--- config.mk ---
export PLATFORM = ihp-sg13g2
export DESIGN_NAME = spi_ram_master
export DESIGN_NICKNAME = d
export VERILOG_FILES = /design/src/rtl/spi_ram_pkg.sv /design/src/rtl/spi_ram_master_clk_gen.sv /design/src/rtl/spi_ram_master.sv
export SDC_FILE = /design/constraint.sdc
export NUM_CORES = 1
export LEC_CHECK = 0
export BUFFER_PORTS_ARGS = -buffer_cell sg13g2_buf_2
export CAP_MARGIN = 10
export CELL_PAD_IN_SITES_DETAIL_PLACEMENT = 1
export CELL_PAD_IN_SITES_GLOBAL_PLACEMENT = 2
export CORE_MARGIN = 17
export CORE_UTILIZATION = 38
export DETAILED_ROUTE_END_ITERATION = 8
export HOLD_SLACK_MARGIN = 0.1
export PLACE_DENSITY = 0.88
export SYNTH_ARGS = -nofsm -noshare
export SYNTH_HDL_FRONTEND = slang
export SYNTH_SLANG_ARGS = --single-unit
--- constraint.sdc ---
create_clock -name clk -period 2.7 [get_ports clk]
set_clock_uncertainty 0.2 [all_clocks]
set_input_delay 0.27 -clock clk [delete_from_list [all_inputs] [get_ports clk]]
set_output_delay 0.27 -clock clk [all_outputs]
set_load 0.01 [all_outputs]
--- src/rtl/spi_ram_pkg.sv ---
// Shared constants and state/phase encodings for the SPI RAM-access initiator.
package spi_ram_pkg;

  localparam logic [7:0] CMD_WRITE = 8'h00;
  localparam logic [7:0] CMD_READ  = 8'h01;

  typedef enum logic [2:0] {
    ST_IDLE     = 3'd0,
    ST_CS_SETUP = 3'd1,
    ST_LOAD     = 3'd2,
    ST_SHIFT    = 3'd3,
    ST_CS_HOLD  = 3'd4,
    ST_CS_GAP   = 3'd5
  } state_e;

  typedef enum logic [1:0] {
    PH_CMD   = 2'd0,
    PH_ADDR  = 2'd1,
    PH_DUMMY = 2'd2,
    PH_DATA  = 2'd3
  } phase_e;

endpackage

--- src/rtl/spi_ram_master_clk_gen.sv ---
// SCLK divider: toggles SCLK every c_clk_div cycles while enabled and flags
// the cycle in which each rising/falling edge is about to happen.
module spi_clk_gen
  import spi_ram_pkg::*;
#(
  parameter int c_clk_div = 4
) (
  input  logic clk,
  input  logic reset,
  input  logic en,
  input  logic clr,
  output logic sclk,
  output logic rise,
  output logic fall
);

  localparam int CW = $clog2(c_clk_div + 1);

  logic [CW-1:0] cnt_r;
  logic          sclk_r;
  logic          wrap_s;

  // Edge strobes lead the SCLK register by one cycle so callers act on the edge itself.
  always_comb begin
    wrap_s = en && (cnt_r == CW'(c_clk_div - 1));
    rise   = wrap_s && !sclk_r;
    fall   = wrap_s && sclk_r;
  end

  // Half-period counter and SCLK level; clr parks SCLK low between bytes.
  always_ff @(posedge clk or posedge reset) begin
    if (reset) begin
      cnt_r  <= {CW{1'b0}};
      sclk_r <= 1'b0;
    end else if (clr) begin
      cnt_r  <= {CW{1'b0}};
      sclk_r <= 1'b0;
    end else if (wrap_s) begin
      cnt_r  <= {CW{1'b0}};
      sclk_r <= ~sclk_r;
    end else if (en) begin
      cnt_r  <= cnt_r + CW'(1);
    end else begin
      cnt_r  <= cnt_r;
    end
  end

  assign sclk = sclk_r;

endmodule

--- src/rtl/spi_ram_master.sv ---
// SPI mode-0 initiator for the cmd/address/dummy/data RAM-access protocol,
// bridging a byte-stream request interface to the four SPI pins.
module spi_ram_master
  import spi_ram_pkg::*;
#(
  parameter int c_addr_bits = 32,
  parameter int c_len_bits  = 16,
  parameter int c_clk_div   = 4
) (
  input  logic                   clk,
  input  logic                   reset,
  input  logic                   start,
  input  logic                   rd,
  input  logic [c_addr_bits-1:0] addr,
  input  logic [c_len_bits-1:0]  len,
  input  logic [7:0]             tx_data,
  input  logic                   tx_valid,
  output logic                   tx_ready,
  output logic [7:0]             rx_data,
  output logic                   rx_valid,
  output logic                   busy,
  output logic                   done,
  output logic                   spi_csn,
  output logic                   spi_sclk,
  output logic                   spi_mosi,
  input  logic                   spi_miso
);

  localparam int TW           = $clog2(c_clk_div + 1);
  localparam int C_ADDR_BYTES = c_addr_bits / 8;
  localparam logic [c_len_bits-1:0] LEN_ZERO = {c_len_bits{1'b0}};
  localparam logic [c_len_bits-1:0] LEN_ONE  = c_len_bits'(1);

  state_e                 state_r;
  phase_e                 phase_r;
  phase_e                 next_phase_s;
  logic                   end_s;
  logic                   rd_r;
  logic [c_addr_bits-1:0] addr_r;
  logic [7:0]             addr_left_r;
  logic [c_len_bits-1:0]  len_r;
  logic [TW-1:0]          tmr_r;
  logic [2:0]             bit_cnt_r;
  logic [7:0]             sh_tx_r;
  logic [6:0]             sh_rx_r;
  logic [7:0]             load_byte_s;
  logic                   wait_write_s;
  logic                   last_bit_s;
  logic                   tmr_end_s;
  logic                   rise_s;
  logic                   fall_s;
  logic                   busy_r;
  logic                   done_r;
  logic                   csn_r;
  logic                   mosi_r;
  logic                   rx_valid_r;
  logic [7:0]             rx_data_r;

  spi_clk_gen #(
    .c_clk_div(c_clk_div)
  ) u_clk_gen (
    .clk   (clk),
    .reset (reset),
    .en    (state_r == ST_SHIFT),
    .clr   (state_r != ST_SHIFT),
    .sclk  (spi_sclk),
    .rise  (rise_s),
    .fall  (fall_s)
  );

  // Byte to put on the wire for the current phase.
  always_comb begin
    load_byte_s = 8'h00;
    case (phase_r)
      PH_CMD:   load_byte_s = rd_r ? CMD_READ : CMD_WRITE;
      PH_ADDR:  load_byte_s = addr_r[c_addr_bits-1 -: 8];
      PH_DUMMY: load_byte_s = 8'h00;
      PH_DATA:  load_byte_s = rd_r ? 8'h00 : tx_data;
      default:  load_byte_s = 8'h00;
    endcase
  end

  // Phase sequencing decided at the end of each byte.
  always_comb begin
    next_phase_s = phase_r;
    end_s        = 1'b0;
    case (phase_r)
      PH_CMD: next_phase_s = PH_ADDR;
      PH_ADDR: begin
        if (addr_left_r != 8'd0) next_phase_s = PH_ADDR;
        else if (rd_r)           next_phase_s = PH_DUMMY;
        else if (len_r == LEN_ZERO) end_s     = 1'b1;
        else                     next_phase_s = PH_DATA;
      end
      PH_DUMMY: begin
        if (len_r == LEN_ZERO) end_s        = 1'b1;
        else                   next_phase_s = PH_DATA;
      end
      PH_DATA: begin
        if (len_r == LEN_ONE) end_s        = 1'b1;
        else                  next_phase_s = PH_DATA;
      end
      default: end_s = 1'b1;
    endcase
  end

  assign wait_write_s = (phase_r == PH_DATA) && !rd_r;
  assign last_bit_s   = (bit_cnt_r == 3'd7);
  assign tmr_end_s    = (tmr_r == TW'(c_clk_div - 1));

  // Transaction FSM, shift registers, counters and registered pin/handshake outputs.
  always_ff @(posedge clk or posedge reset) begin
    if (reset) begin
      state_r     <= ST_IDLE;
      phase_r     <= PH_CMD;
      rd_r        <= 1'b0;
      addr_r      <= {c_addr_bits{1'b0}};
      addr_left_r <= 8'd0;
      len_r       <= LEN_ZERO;
      tmr_r       <= {TW{1'b0}};
      bit_cnt_r   <= 3'd0;
      sh_tx_r     <= 8'h00;
      sh_rx_r     <= 7'h00;
      busy_r      <= 1'b0;
      done_r      <= 1'b0;
      csn_r       <= 1'b1;
      mosi_r      <= 1'b0;
      rx_valid_r  <= 1'b0;
      rx_data_r   <= 8'h00;
    end else begin
      done_r     <= 1'b0;
      rx_valid_r <= 1'b0;
      case (state_r)
        ST_IDLE: begin
          if (start) begin
            state_r     <= ST_CS_SETUP;
            phase_r     <= PH_CMD;
            rd_r        <= rd;
            addr_r      <= addr;
            len_r       <= len;
            addr_left_r <= 8'(C_ADDR_BYTES - 1);
            tmr_r       <= {TW{1'b0}};
            busy_r      <= 1'b1;
            csn_r       <= 1'b0;
            mosi_r      <= 1'b0;
          end
        end
        ST_CS_SETUP: begin
          if (tmr_end_s) begin
            tmr_r   <= {TW{1'b0}};
            state_r <= ST_LOAD;
          end else begin
            tmr_r <= tmr_r + TW'(1);
          end
        end
        ST_LOAD: begin
          // Write data stalls here with SCLK low and CSN asserted until the source is ready.
          if (!wait_write_s || tx_valid) begin
            mosi_r    <= load_byte_s[7];
            sh_tx_r   <= {load_byte_s[6:0], 1'b0};
            bit_cnt_r <= 3'd0;
            state_r   <= ST_SHIFT;
            if (phase_r == PH_ADDR) addr_r <= addr_r << 8;
          end
        end
        ST_SHIFT: begin
          if (rise_s) begin
            sh_rx_r <= {sh_rx_r[5:0], spi_miso};
            if (last_bit_s && rd_r && (phase_r == PH_DATA)) begin
              rx_data_r  <= {sh_rx_r, spi_miso};
              rx_valid_r <= 1'b1;
            end
          end
          if (fall_s) begin
            mosi_r    <= sh_tx_r[7];
            sh_tx_r   <= {sh_tx_r[6:0], 1'b0};
            bit_cnt_r <= bit_cnt_r + 3'd1;
            if (last_bit_s) begin
              phase_r <= next_phase_s;
              tmr_r   <= {TW{1'b0}};
              state_r <= end_s ? ST_CS_HOLD : ST_LOAD;
              if (phase_r == PH_ADDR) addr_left_r <= addr_left_r - 8'd1;
              if (phase_r == PH_DATA) len_r <= len_r - LEN_ONE;
            end
          end
        end
        ST_CS_HOLD: begin
          if (tmr_end_s) begin
            tmr_r   <= {TW{1'b0}};
            csn_r   <= 1'b1;
            state_r <= ST_CS_GAP;
          end else begin
            tmr_r <= tmr_r + TW'(1);
          end
        end
        ST_CS_GAP: begin
          if (tmr_end_s) begin
            tmr_r   <= {TW{1'b0}};
            busy_r  <= 1'b0;
            done_r  <= 1'b1;
            state_r <= ST_IDLE;
          end else begin
            tmr_r <= tmr_r + TW'(1);
          end
        end
        default: begin
          state_r <= ST_IDLE;
          busy_r  <= 1'b0;
          csn_r   <= 1'b1;
        end
      endcase
    end
  end

  assign tx_ready = (state_r == ST_LOAD) && wait_write_s;
  assign rx_data  = rx_data_r;
  assign rx_valid = rx_valid_r;
  assign busy     = busy_r;
  assign done     = done_r;
  assign spi_csn  = csn_r;
  assign spi_mosi = mosi_r;

endmodule

==> results of run 1 <==
## what timing repair did
item                                   CTS  global route
resized for setup                        0             0
hold buffers                            59             0
endpoints found under the hold margin   60             0
## critical path, cell delays in order, from the launching register on
cell	delay, ns
dfrbpq_1	0.22
nand3b_1	0.21
or4_1	0.30
o21ai_1	0.35
buf_2	0.23
buf_1	0.15
o21ai_1	0.09
o21ai_1	0.12
## report_power, final
group	total, W	switching, W	internal [W]
sequential	0.00281	0.000205	0.00260
clock	0.00136	0.000459	0.000902
combinational	0.00136	0.000802	0.000553
total	0.00553	0.00147	0.00406
## logic make-up after synthesis
group	after synthesis	share of synthesized area (%)
XOR/XNOR	3	0.4606
flip-flops	99	51.30
buffers and inverters	77	5.969
AND/OR/NAND/NOR	221	20.46
multiplexers	22	4.222
AO/OA/AOI/OAI	175	17.59
## cells in the mapped netlist
library cell | instances | area (sq um)
and3_1 | 4 | 50.80
nor2b_1 | 9 | 81.65
buf_1 | 34 | 246.8
nand3_1 | 22 | 199.6
a21o_1 | 9 | 114.3
nand4_1 | 6 | 65.32
nand2b_1 | 6 | 54.43
nor2_1 | 78 | 566.1
nor4_1 | 9 | 97.98
o21ai_1 | 62 | 562.5
nor4_2 | 1 | 21.77
buf_4 | 2 | 29.03
nand2_1 | 22 | 159.7
a221oi_1 | 2 | 29.03
or2_1 | 7 | 63.50
nor3_1 | 17 | 154.2
buf_2 | 8 | 72.58
a21oi_1 | 84 | 762.0
dfrbpq_1 | 99 | 4850
nand3b_1 | 5 | 63.50
inv_1 | 31 | 168.7
mux2_1 | 22 | 399.2
and2_1 | 28 | 254.0
buf_8 | 2 | 47.17
or4_1 | 7 | 101.6
xnor2_1 | 3 | 43.55
a22oi_1 | 18 | 195.3
## layer usage
metal   part of all wire (%)  vias to the layer above  GRT usage [%]
Metal2                    56                     2340          21.65
Metal1                     -                     2486              -
Metal5                     0                        -              0
Metal4                   1.8                        0              0
Metal3                    43                       67          12.43
## worst paths after layout
| check | cells after the start | endpoint | slack [ns] |
|---|---|---|---|
| setup / recovery | 7 | len_r[0]$_DFFE_PP0P_ | 0.70 |
| hold / removal | 2 | addr_r[5]$_DFFE_PP0P_ | 0.10 |
| setup reg to reg | 7 | len_r[0]$_DFFE_PP0P_ | 0.70 |
| hold reg to reg | 2 | addr_r[5]$_DFFE_PP0P_ | 0.10 |
| max in group asynchronous | 5 | spi_mosi$_DFFE_PP0P_ | 1.39 |
| min in group asynchronous | 2 | addr_r[27]$_DFFE_PP0P_ | 0.16 |
## cell type report
| cell class | count | area share [%] |
|---|---|---|
| sequential | 99 | 40.55 |
| multi-input combinational | 421 | 33.78 |
| timing repair buffer | 193 | 17.40 |
| clock buffer | 17 | 6.265 |
| inverter | 31 | 1.411 |
| clock inverter | 13 | 0.5916 |
## flip-flops by register name (all words and copies together), names as in the netlist
register and count:
addr_left_r 8, addr_r 32, bit_cnt_r 3, busy 1
done 1, len_r 16, phase_r 2, rd_r 1
rx_data 8, rx_valid 1, sh_rx_r 7, sh_tx_r 7
spi_csn 1, spi_mosi 1, state_r 3, tmr_r 3
u_clk_gen.cnt_r 3, u_clk_gen.sclk 1
## through the flow
stage	hold WS (ns)	worst slack (ns)	total power [W]	cell area (sq um)	utilization (%)
5_1_grt	0.1201	0.5819	0.005820	11960	49.02
6_report	0.1026	0.6980	0.005527	11960	49.02
3_5_place_dp	0.07857	0.7766	0.004099	10180	41.71
3_3_place_gp	0.07345	0.8289	0.004020	10180	41.71
2_1_floorplan	0.05990	0.3171	0.003735	9455	-
4_1_cts	0.1050	0.7284	0.005536	11960	49.02
==> results_dict.tcl, run 1 <==
set metrics [dict create \
    wl_metal4_um 388 \
    final_cell_count_no_fill 774 \
    p_leak_nw 789.2 \
    cts.clk_slew.worst_paths_ns 0.03 \
    wl_per_cell_um 28.11 \
    vias 4893 \
    hold_violations 0 \
    tritoncts "built" \
    layout-area-overhead-vs-synth_pct 26.50 \
    metal2_length_mm 12.10 \
    syn_area_sq_mm 0.009455 \
    core_area_sq_mm 0.02440 \
    syn-mean-instance-area_sq_um 15.84 \
    fanout_violations 1 \
    worstMarginPinSlew_ns 0.5102 \
    worstPathArrival_ns 1.96 \
    place_inst 685 \
    synthCells 597 \
    numPortBuffers 76 \
    drcViolationCount 0 \
    io_pins 77 \
    ys_ff_latch 99 \
    clockBufferDepth 2 \
    via_per_inst 6.322 \
    cts.htree.levels 4 \
    cp-end-kind "flip-flop" \
    grt_pass1_vias 5300 \
    p_per_area_mw_per_mm2 462.1 \
    synth_fp_nets 659 \
    cap_violations 0 \
    grt_pass1_wl_mm 35.21 \
    multi_input_area_sq_mm 0.004041 \
    finalSetupViolCount 0 \
    max-vdd-ir-drop_mv 4.349 \
    insertedDiodeCount 0 \
    worstPathRequired_ns 2.66 \
    drt_wl_total_mm 21.76 \
    initial_utilization_pct 38.75 \
    final_common_cell "dfrbpq_1" \
    place_hpwl_mm 15.79 \
    worstSkewPairLatency_ns 0.30 \
    std_cell_rows 41 \
    register_area_sq_mm 0.004850 \
    dr_wl_metal3_mm 9.272 \
    fin_nets 825 \
    initialDrtViolationCount 289 \
    hold_class "reg -> reg" \
    drv_slew 0 \
    setup_tns_ns 0 \
    cts_setup_buffers 0 \
    reg2reg_from "u_clk_gen.cnt_r[0]$_DFF_PP0_" \
    min_period_over_period_pct 74.15 \
    worstSetupStartpoint "u_clk_gen.cnt_r[0]$_DFF_PP0_" \
    fin_crit_ns 2.002 \
    drive_gt1_share_pct 12.66 \
    root_buffer "buf_8" \
    rsz0062_at_grt "false" \
    ant_nets 0 \
    die_h_um 191.7 \
    ys_warn_count 1 \
    place.gp.congestion 0.5265 \
    seq_area_frac_synth_pct 51.30 \
    fmax_mhz 499.5 \
    crit_type "reg -> reg" \
    grt_start_max_net_pins 17 \
    status "finished, violations left" \
    cts.sinks 99 \
    gr-total-overflow 0 \
    numCtsBuffers 17 \
    n_tap_cell 0 \
    holdCritStartpoint "addr_r[5]$_DFFE_PP0P_" \
    ys_types 27 \
    die_area_sq_mm 0.03676 \
    grtUsageTotal_pct 8.270 \
    relSlewSlack_pct 79.65 \
    antenna_found_initial 0 \
    path_max_fanout 8 \
    nFillCells 1650 \
    dr.pass1.iters 4 \
    layout_common_cells "dfrbpq_1 (99), a21oi_1 (84), buf_2 (80)" \
    cp-start-kind "flip-flop" \
    die_w_um 191.7 \
    violations "max-fanout violations" \
]
(Power assumes the default switching activity.)
==> run 2: changes to the inputs <==
- ABC_AREA: unset -> 1
- CORE_UTILIZATION: 38 -> 34
- PLACE_DENSITY: 0.88 -> 0.84
- clock period: 2.7 -> 1.8 ns (I/O delays scaled with it)
==> results_dict.tcl, run 2 <==
set metrics [dict create \
    status "finished, violations left" \
    violations "max-fanout violations" \
    fanout_violations 1 \
    grt_pass1_vias 5212 \
    p_comb_share_pct 3.8 \
    slowest_stage "dfrbpq_1" \
    hold_depth 2 \
    drcViolationCount 0 \
    rrSetupSlack_ns 0.18 \
    nFillCells 1811 \
    rsz0062_at_grt "false" \
    register_area_sq_mm 0.004850 \
    netlist_top_cells_area "dfrbpq_1 (53%), o21ai_1 (8.6%), a21oi_1 (6.8%)" \
    die_area_sq_mm 0.03936 \
    cts.clk_slew.worst_paths_ns 0.03 \
    die_h_um 198.4 \
    final_cell_count_no_fill 813 \
    crit_type "reg -> reg" \
    drv_slew 0 \
    grtUsageTotal_pct 7.082 \
    crit_family "buffers and inverters" \
    io_pins 77 \
    seq_area_frac_synth_pct 52.77 \
    reg_top3 "addr_r (32), len_r (16)" \
    hold_slack_ns 0.09960 \
    p_sw_share_pct 14.60 \
    cts.htree.levels 4 \
    hold_violations 0 \
    finalSetupViolCount 0 \
    crit_top_cell "buf_1" \
    reg2reg_to "len_r[6]$_DFFE_PP0P_" \
    cap_violations 0 \
    layout_common_cells "dfrbpq_1 (99), o21ai_1 (87), inv_1 (82)" \
    worstPathRequired_ns 1.76 \
    multi_input_area_sq_mm 0.003567 \
    p_per_area_mw_per_mm2 425.9 \
    synthCells 595 \
    ant_nets 0 \
    largest_register_ff_count 32 \
    drt_wl_total_mm 20.27 \
    n_tap_cell 0 \
    pwr-share-clk_pct 39.5 \
    setup_tns_ns 0 \
    cp-end-kind "flip-flop" \
    std_cell_rows 42 \
    initial_utilization_pct 35.37 \
    synth_fp_nets 657 \
    holdCritStartpoint "sh_rx_r[0]$_DFFE_PP0P_" \
    initialDrtViolationCount 227 \
    worst-path-stages 9 \
    ys_ff_latch 99 \
    vias 4673 \
    grt_pass1_wl_mm 32.75 \
    min_period_over_period_pct 90.07 \
    ys_types 32 \
    largest-register "addr_r" \
    layout-area-overhead-vs-synth_pct 31.63 \
    grt_start_max_net_pins 17 \
    worstSkewPairLatency_ns 0.30 \
    max_stage_delay_ns 0.22 \
    power.switching_w 0.0007523 \
    tritoncts "built" \
    p_leak_nw 873.7 \
    final_common_cell "dfrbpq_1" \
    syn_area_sq_mm 0.009190 \
    worstMarginPinSlew_ns 0.3014 \
    root_buffer "buf_8" \
    yosysTopAreaCell "dfrbpq_1" \
    pre_cts_ws_ns 0.1558 \
    die_w_um 198.4 \
    ys_warn_count 1 \
    critPathBufInv 4 \
    wl_per_cell_um 24.93 \
    setup_slack_ns 0.1787 \
    clockBufferDepth 2 \
    yosys.area.top_type_share_pct 52.77 \
    antenna_found_initial 0 \
    gr-total-overflow 0 \
    fmax_mhz 616.8 \
    insertedDiodeCount 0 \
    reg2regPathDepth 9 \
    cts.sinks 99 \
    path_max_fanout 8 \
    numPortBuffers 76 \
    internal_power_w 0.004399 \
    syn-mean-instance-area_sq_um 15.45 \
    synth_most_common_cell "dfrbpq_1" \
    dominantRegCellSynth "dfrbpq_1" \
    fin_nets 864 \
    max-vdd-ir-drop_mv 10.74 \
    drive_gt1_share_pct 17.71 \
    numCtsBuffers 17 \
    dr.pass1.iters 4 \
    relSlewSlack_pct 87.98 \
    reg2reg_from "state_r[1]$_DFFE_PP0P_" \
    place.gp.congestion 0.5322 \
    synthTopCellsByCount "dfrbpq_1 (99), o21ai_1 (87), inv_1 (70), a21oi_1 (69), nor2_1 (62)" \
    hold_class "reg -> reg" \
    hold_path_end "sh_rx_r[0]$_DFFE_PP0P_" \
    fin_crit_ns 1.621 \
    seqPwrFrac_pct 56.7 \
    place_inst 707 \
    cp-start-kind "flip-flop" \
    utilization_pct 46.55 \
    worstPathArrival_ns 1.58 \
    crit_chain "nand2_2, nor2_2, inv_4, buf_1, buf_1, buf_1, nor3_1, a21oi_1, o21ai_1" \
    core_area_sq_mm 0.02599 \
    via_per_inst 5.748 \
    place_hpwl_mm 14.92 \
]
[run 2: timing repair]
action / in CTS / in global routing
hold buffers: 74 / 0
hold endpoints to repair: 78 / 0
endpoints found under the setup margin: 0 / 2
setup buffers: 0 / 2
gates resized for setup: 0 / 2
[run 2: worst max path at each step]
stage                                       from                         end  slack, ns
after detailed placement  state_r[1]$_DFFE_PP0P_        len_r[9]$_DFFE_PP0P_       0.16
after CTS                 state_r[1]$_DFFE_PP0P_       len_r[12]$_DFFE_PP0P_       0.13
final                     state_r[1]$_DFFE_PP0P_        len_r[6]$_DFFE_PP0P_       0.18
after global placement    state_r[1]$_DFFE_PP0P_      rx_data[2]$_DFFE_PP0P_       0.22
after floorplan                            reset  addr_left_r[0]$_DFFE_PP0P_       0.35
after global routing        len_r[0]$_DFFE_PP0P_      state_r[2]$_DFFE_PP0P_      0.002
[run 2: logic make-up after synthesis]
kind of cell / share of synthesized area (%)
buffers and inverters: 8.411
and+or+nand+nor: 20.75
AOI/OAI and AO/OA: 17.47
muxes: 0.5923
DFF: 52.77
[run 2: worst register-to-register path: stages (launching register included)]
cell and delay [ns]:
dfrbpq_1 0.22, nand2_2 0.08, nor2_2 0.16, inv_4 0.07
buf_1 0.13, buf_1 0.15, buf_1 0.16, nor3_1 0.13
a21oi_1 0.06, o21ai_1 0.12
[run 2: area by class of cell]
| class | count | area share [%] |
|---|---|---|
| flip-flops and latches | 99 | 40.09 |
| multi-input cells | 392 | 29.49 |
| repair buffers | 218 | 20.11 |
| clock buffers | 17 | 6.195 |
| inverters | 74 | 3.525 |
| clock inverters | 13 | 0.5850 |
[run 2: routing by layer]
metal	track usage, %	vias up	wire (um)	share of wire (%)
Metal1	-	2471	-	-
Metal2	18.29	2152	11360	56
Metal3	10.76	50	8485	42
Metal4	0.1010	0	425	2.1
Metal5	0	-	0	0
[run 2: power by group through the flow]
| stage | registers [W] | clock network [W] | logic (W) |
|---|---|---|---|
| after detailed placement | 0.00295 | 0 | 0.000109 |
| after global placement | 0.00295 | 0 | 0.000106 |
| after CTS | 0.00292 | 0.00208 | 0.000194 |
| after floorplan | 0.00295 | 0 | 0.0000369 |
| after global routing | 0.00292 | 0.00216 | 0.000210 |
| final | 0.00292 | 0.00203 | 0.000195 |
[run 2: metrics by stage]
stage                     total power, W  instance area (sq um)
after detailed placement        0.003059                  10050
after global placement          0.003056                  10050
after CTS                       0.005194                  12080
final                           0.005152                  12100
after floorplan                 0.002989                   9192
after global routing            0.005289                  12100
==> run 3: changes to the inputs <==
- CORE_ASPECT_RATIO: unset -> 0.75
==> results_dict.tcl, run 3 (synthesized netlist as in run 2, its figures left out) <==
set metrics [dict create \
    pwr-share-clk_pct 39.5 \
    violations "max-fanout violations" \
    cp-end-kind "flip-flop" \
    power.switching_w 0.0007518 \
    ant_nets 0 \
    vias 4675 \
    crit_top_cell "nor2_2" \
    hold_violations 0 \
    gr-total-overflow 0 \
    die_w_um 223.8 \
    setup_tns_ns 0 \
    root_buffer "buf_8" \
    place_hpwl_mm 15.46 \
    place_inst 708 \
    drive_gt1_share_pct 18.37 \
    tritoncts "built" \
    place.gp.congestion 0.4715 \
    p_comb_share_pct 3.7 \
    crit_chain "nor2_2, inv_1, nor2_2, buf_8, inv_8, nor2_2, a21oi_2, nand3_1, dlygate4sd3_1, o21ai_1" \
    worstSkewPairLatency_ns 0.30 \
    cts.htree.levels 4 \
    p_leak_nw 899.1 \
    internal_power_w 0.004396 \
    antenna_found_initial 0 \
    cts.clk_slew.worst_paths_ns 0.03 \
    clockBufferDepth 2 \
    worstMarginPinSlew_ns 0.3410 \
    finalSetupViolCount 0 \
    layout_common_cells "dfrbpq_1 (99), o21ai_1 (87), buf_2 (83)" \
    drcViolationCount 0 \
    rrSetupSlack_ns 0.14 \
    insertedDiodeCount 0 \
    hold_slack_ns 0.09921 \
    numPortBuffers 76 \
    max_stage_delay_ns 0.37 \
    crit_family "buffers and inverters" \
    worstPathRequired_ns 1.78 \
    grt_start_max_net_pins 17 \
    die_area_sq_mm 0.03948 \
    fmax_mhz 602.5 \
    hold_class "reg -> reg" \
    dr_wl_metal3_mm 8.629 \
    min_period_over_period_pct 92.22 \
    numCtsBuffers 17 \
    nFillCells 1841 \
    cap_violations 0 \
    fin_nets 862 \
    initialDrtViolationCount 198 \
    status "finished, violations left" \
    seqPwrFrac_pct 56.8 \
    grtUsageTotal_pct 7.209 \
    hold_path_end "sh_rx_r[0]$_DFFE_PP0P_" \
    largest_register_ff_count 32 \
    path_max_fanout 5 \
    metal2_length_mm 11.90 \
    cp-start-kind "flip-flop" \
    die_h_um 176.4 \
    rsz0062_at_grt "false" \
    p_per_area_mw_per_mm2 426.8 \
    relSlewSlack_pct 86.40 \
    p_sw_share_pct 14.60 \
    drv_slew 0 \
    worstPathArrival_ns 1.64 \
    final_cell_count_no_fill 811 \
    cts.sinks 99 \
    max-vdd-ir-drop_mv 7.066 \
    reg2regPathDepth 10 \
    grt_pass1_wl_mm 33.18 \
    critPathBufInv 4 \
    hold_depth 2 \
    crit_type "reg -> reg" \
    layout-area-overhead-vs-synth_pct 31.27 \
    fanout_violations 1 \
    reg2reg_to "sh_tx_r[1]$_DFFE_PP0P_" \
    final_common_cell "dfrbpq_1" \
    io_pins 77 \
    largest-register "addr_r" \
    reg2reg_from "state_r[2]$_DFFE_PP0P_" \
    dr.pass1.iters 6 \
    drt_wl_total_mm 20.87 \
    reg_top3 "addr_r (32), len_r (16)" \
    initial_utilization_pct 34.74 \
    slowest_stage "dlygate4sd3_1" \
    wl_metal4_um 334 \
    wl_per_cell_um 25.73 \
    fin_crit_ns 1.660 \
    std_cell_rows 37 \
    grt_pass1_vias 5139 \
    holdCritStartpoint "sh_rx_r[0]$_DFFE_PP0P_" \
    core_area_sq_mm 0.02645 \
    n_tap_cell 0 \
    via_per_inst 5.764 \
]
## run 3: cell types whose count changed in the layout (fill, tap and decap cells not counted), moves of 2 or more
| cell | before | now |
|---|---|---|
| buf_4 | 0 | 2 |
| buf_2 | 81 | 83 |
| buf_1 | 61 | 59 |
| dlygate4sd3_1 | 74 | 71 |
## run 3: routing by layer
layer / part of all wire (%) / vias to the layer above / track usage, %
Metal5: 0 / - / 0
Metal4: 1.6 / 0 / 0.01130
Metal3: 41 / 57 / 11.02
Metal2: 57 / 2160 / 18.77
Metal1: - / 2458 / -
## run 3: how the worst max path moves through the flow
| stage | from | end | slack (ns) | depth (start not counted) |
|---|---|---|---|---|
| after floorplan | reset | addr_left_r[0]$_DFFE_PP0P_ | 0.35 | 1 |
| after global placement | state_r[2]$_DFFE_PP0P_ | sh_tx_r[4]$_DFFE_PP0P_ | 0.18 | 10 |
| after detailed placement | state_r[2]$_DFFE_PP0P_ | sh_tx_r[3]$_DFFE_PP0P_ | 0.12 | 10 |
| after CTS | state_r[2]$_DFFE_PP0P_ | sh_tx_r[1]$_DFFE_PP0P_ | 0.09 | 9 |
| after global routing | state_r[2]$_DFFE_PP0P_ | sh_tx_r[3]$_DFFE_PP0P_ | 0.002 | 11 |
| final | state_r[2]$_DFFE_PP0P_ | sh_tx_r[1]$_DFFE_PP0P_ | 0.14 | 10 |
## run 3: worst reg2reg max path: cells and delay by family (launching register included)
family                 cells  stage delay (ns)
and+or+nand+nor            4             0.36
buffers and inverters      4             0.55
AOI/OAI and AO/OA          2             0.18
DFF                        1             0.23
## run 3: metrics by stage
step           area (sq um)  util, %  total power, W  setup WS [ns]
2_1_floorplan          9192        -        0.002989         0.3467
3_3_place_gp          10040    37.97        0.003056         0.1841
3_5_place_dp          10040    37.97        0.003059         0.1164
4_1_cts               12020    45.46        0.005181        0.09272
5_1_grt               12060    45.61        0.005287       0.001639
6_report              12060    45.61        0.005148         0.1401
## run 3: cell type report
| type | instances | area (sq um) | area share (%) |
|---|---|---|---|
| sequential | 99 | 4850 | 40.20 |
| clock inverter | 13 | 70.76 | 0.5866 |
| inverter | 74 | 426.4 | 3.534 |
| clock buffer | 17 | 749.3 | 6.211 |
| timing repair buffer | 216 | 2393 | 19.84 |
| multi-input combinational | 392 | 3574 | 29.63 |
## run 3: power by group through the flow
stage / registers [W] / clock network [W] / logic [W]
after detailed placement: 0.00295 / 0 / 0.000109
after floorplan: 0.00295 / 0 / 0.0000369
after CTS: 0.00292 / 0.00207 / 0.000193
after global routing: 0.00292 / 0.00216 / 0.000207
final: 0.00292 / 0.00203 / 0.000193
after global placement: 0.00295 / 0 / 0.000106
## run 3: repair_timing
item / in CTS / in global routing
hold buffers: 71 / 0
setup endpoints to repair: 0 / 16
endpoints found under the hold margin: 77 / 0
gates resized for setup: 0 / 3
setup buffers: 0 / 2
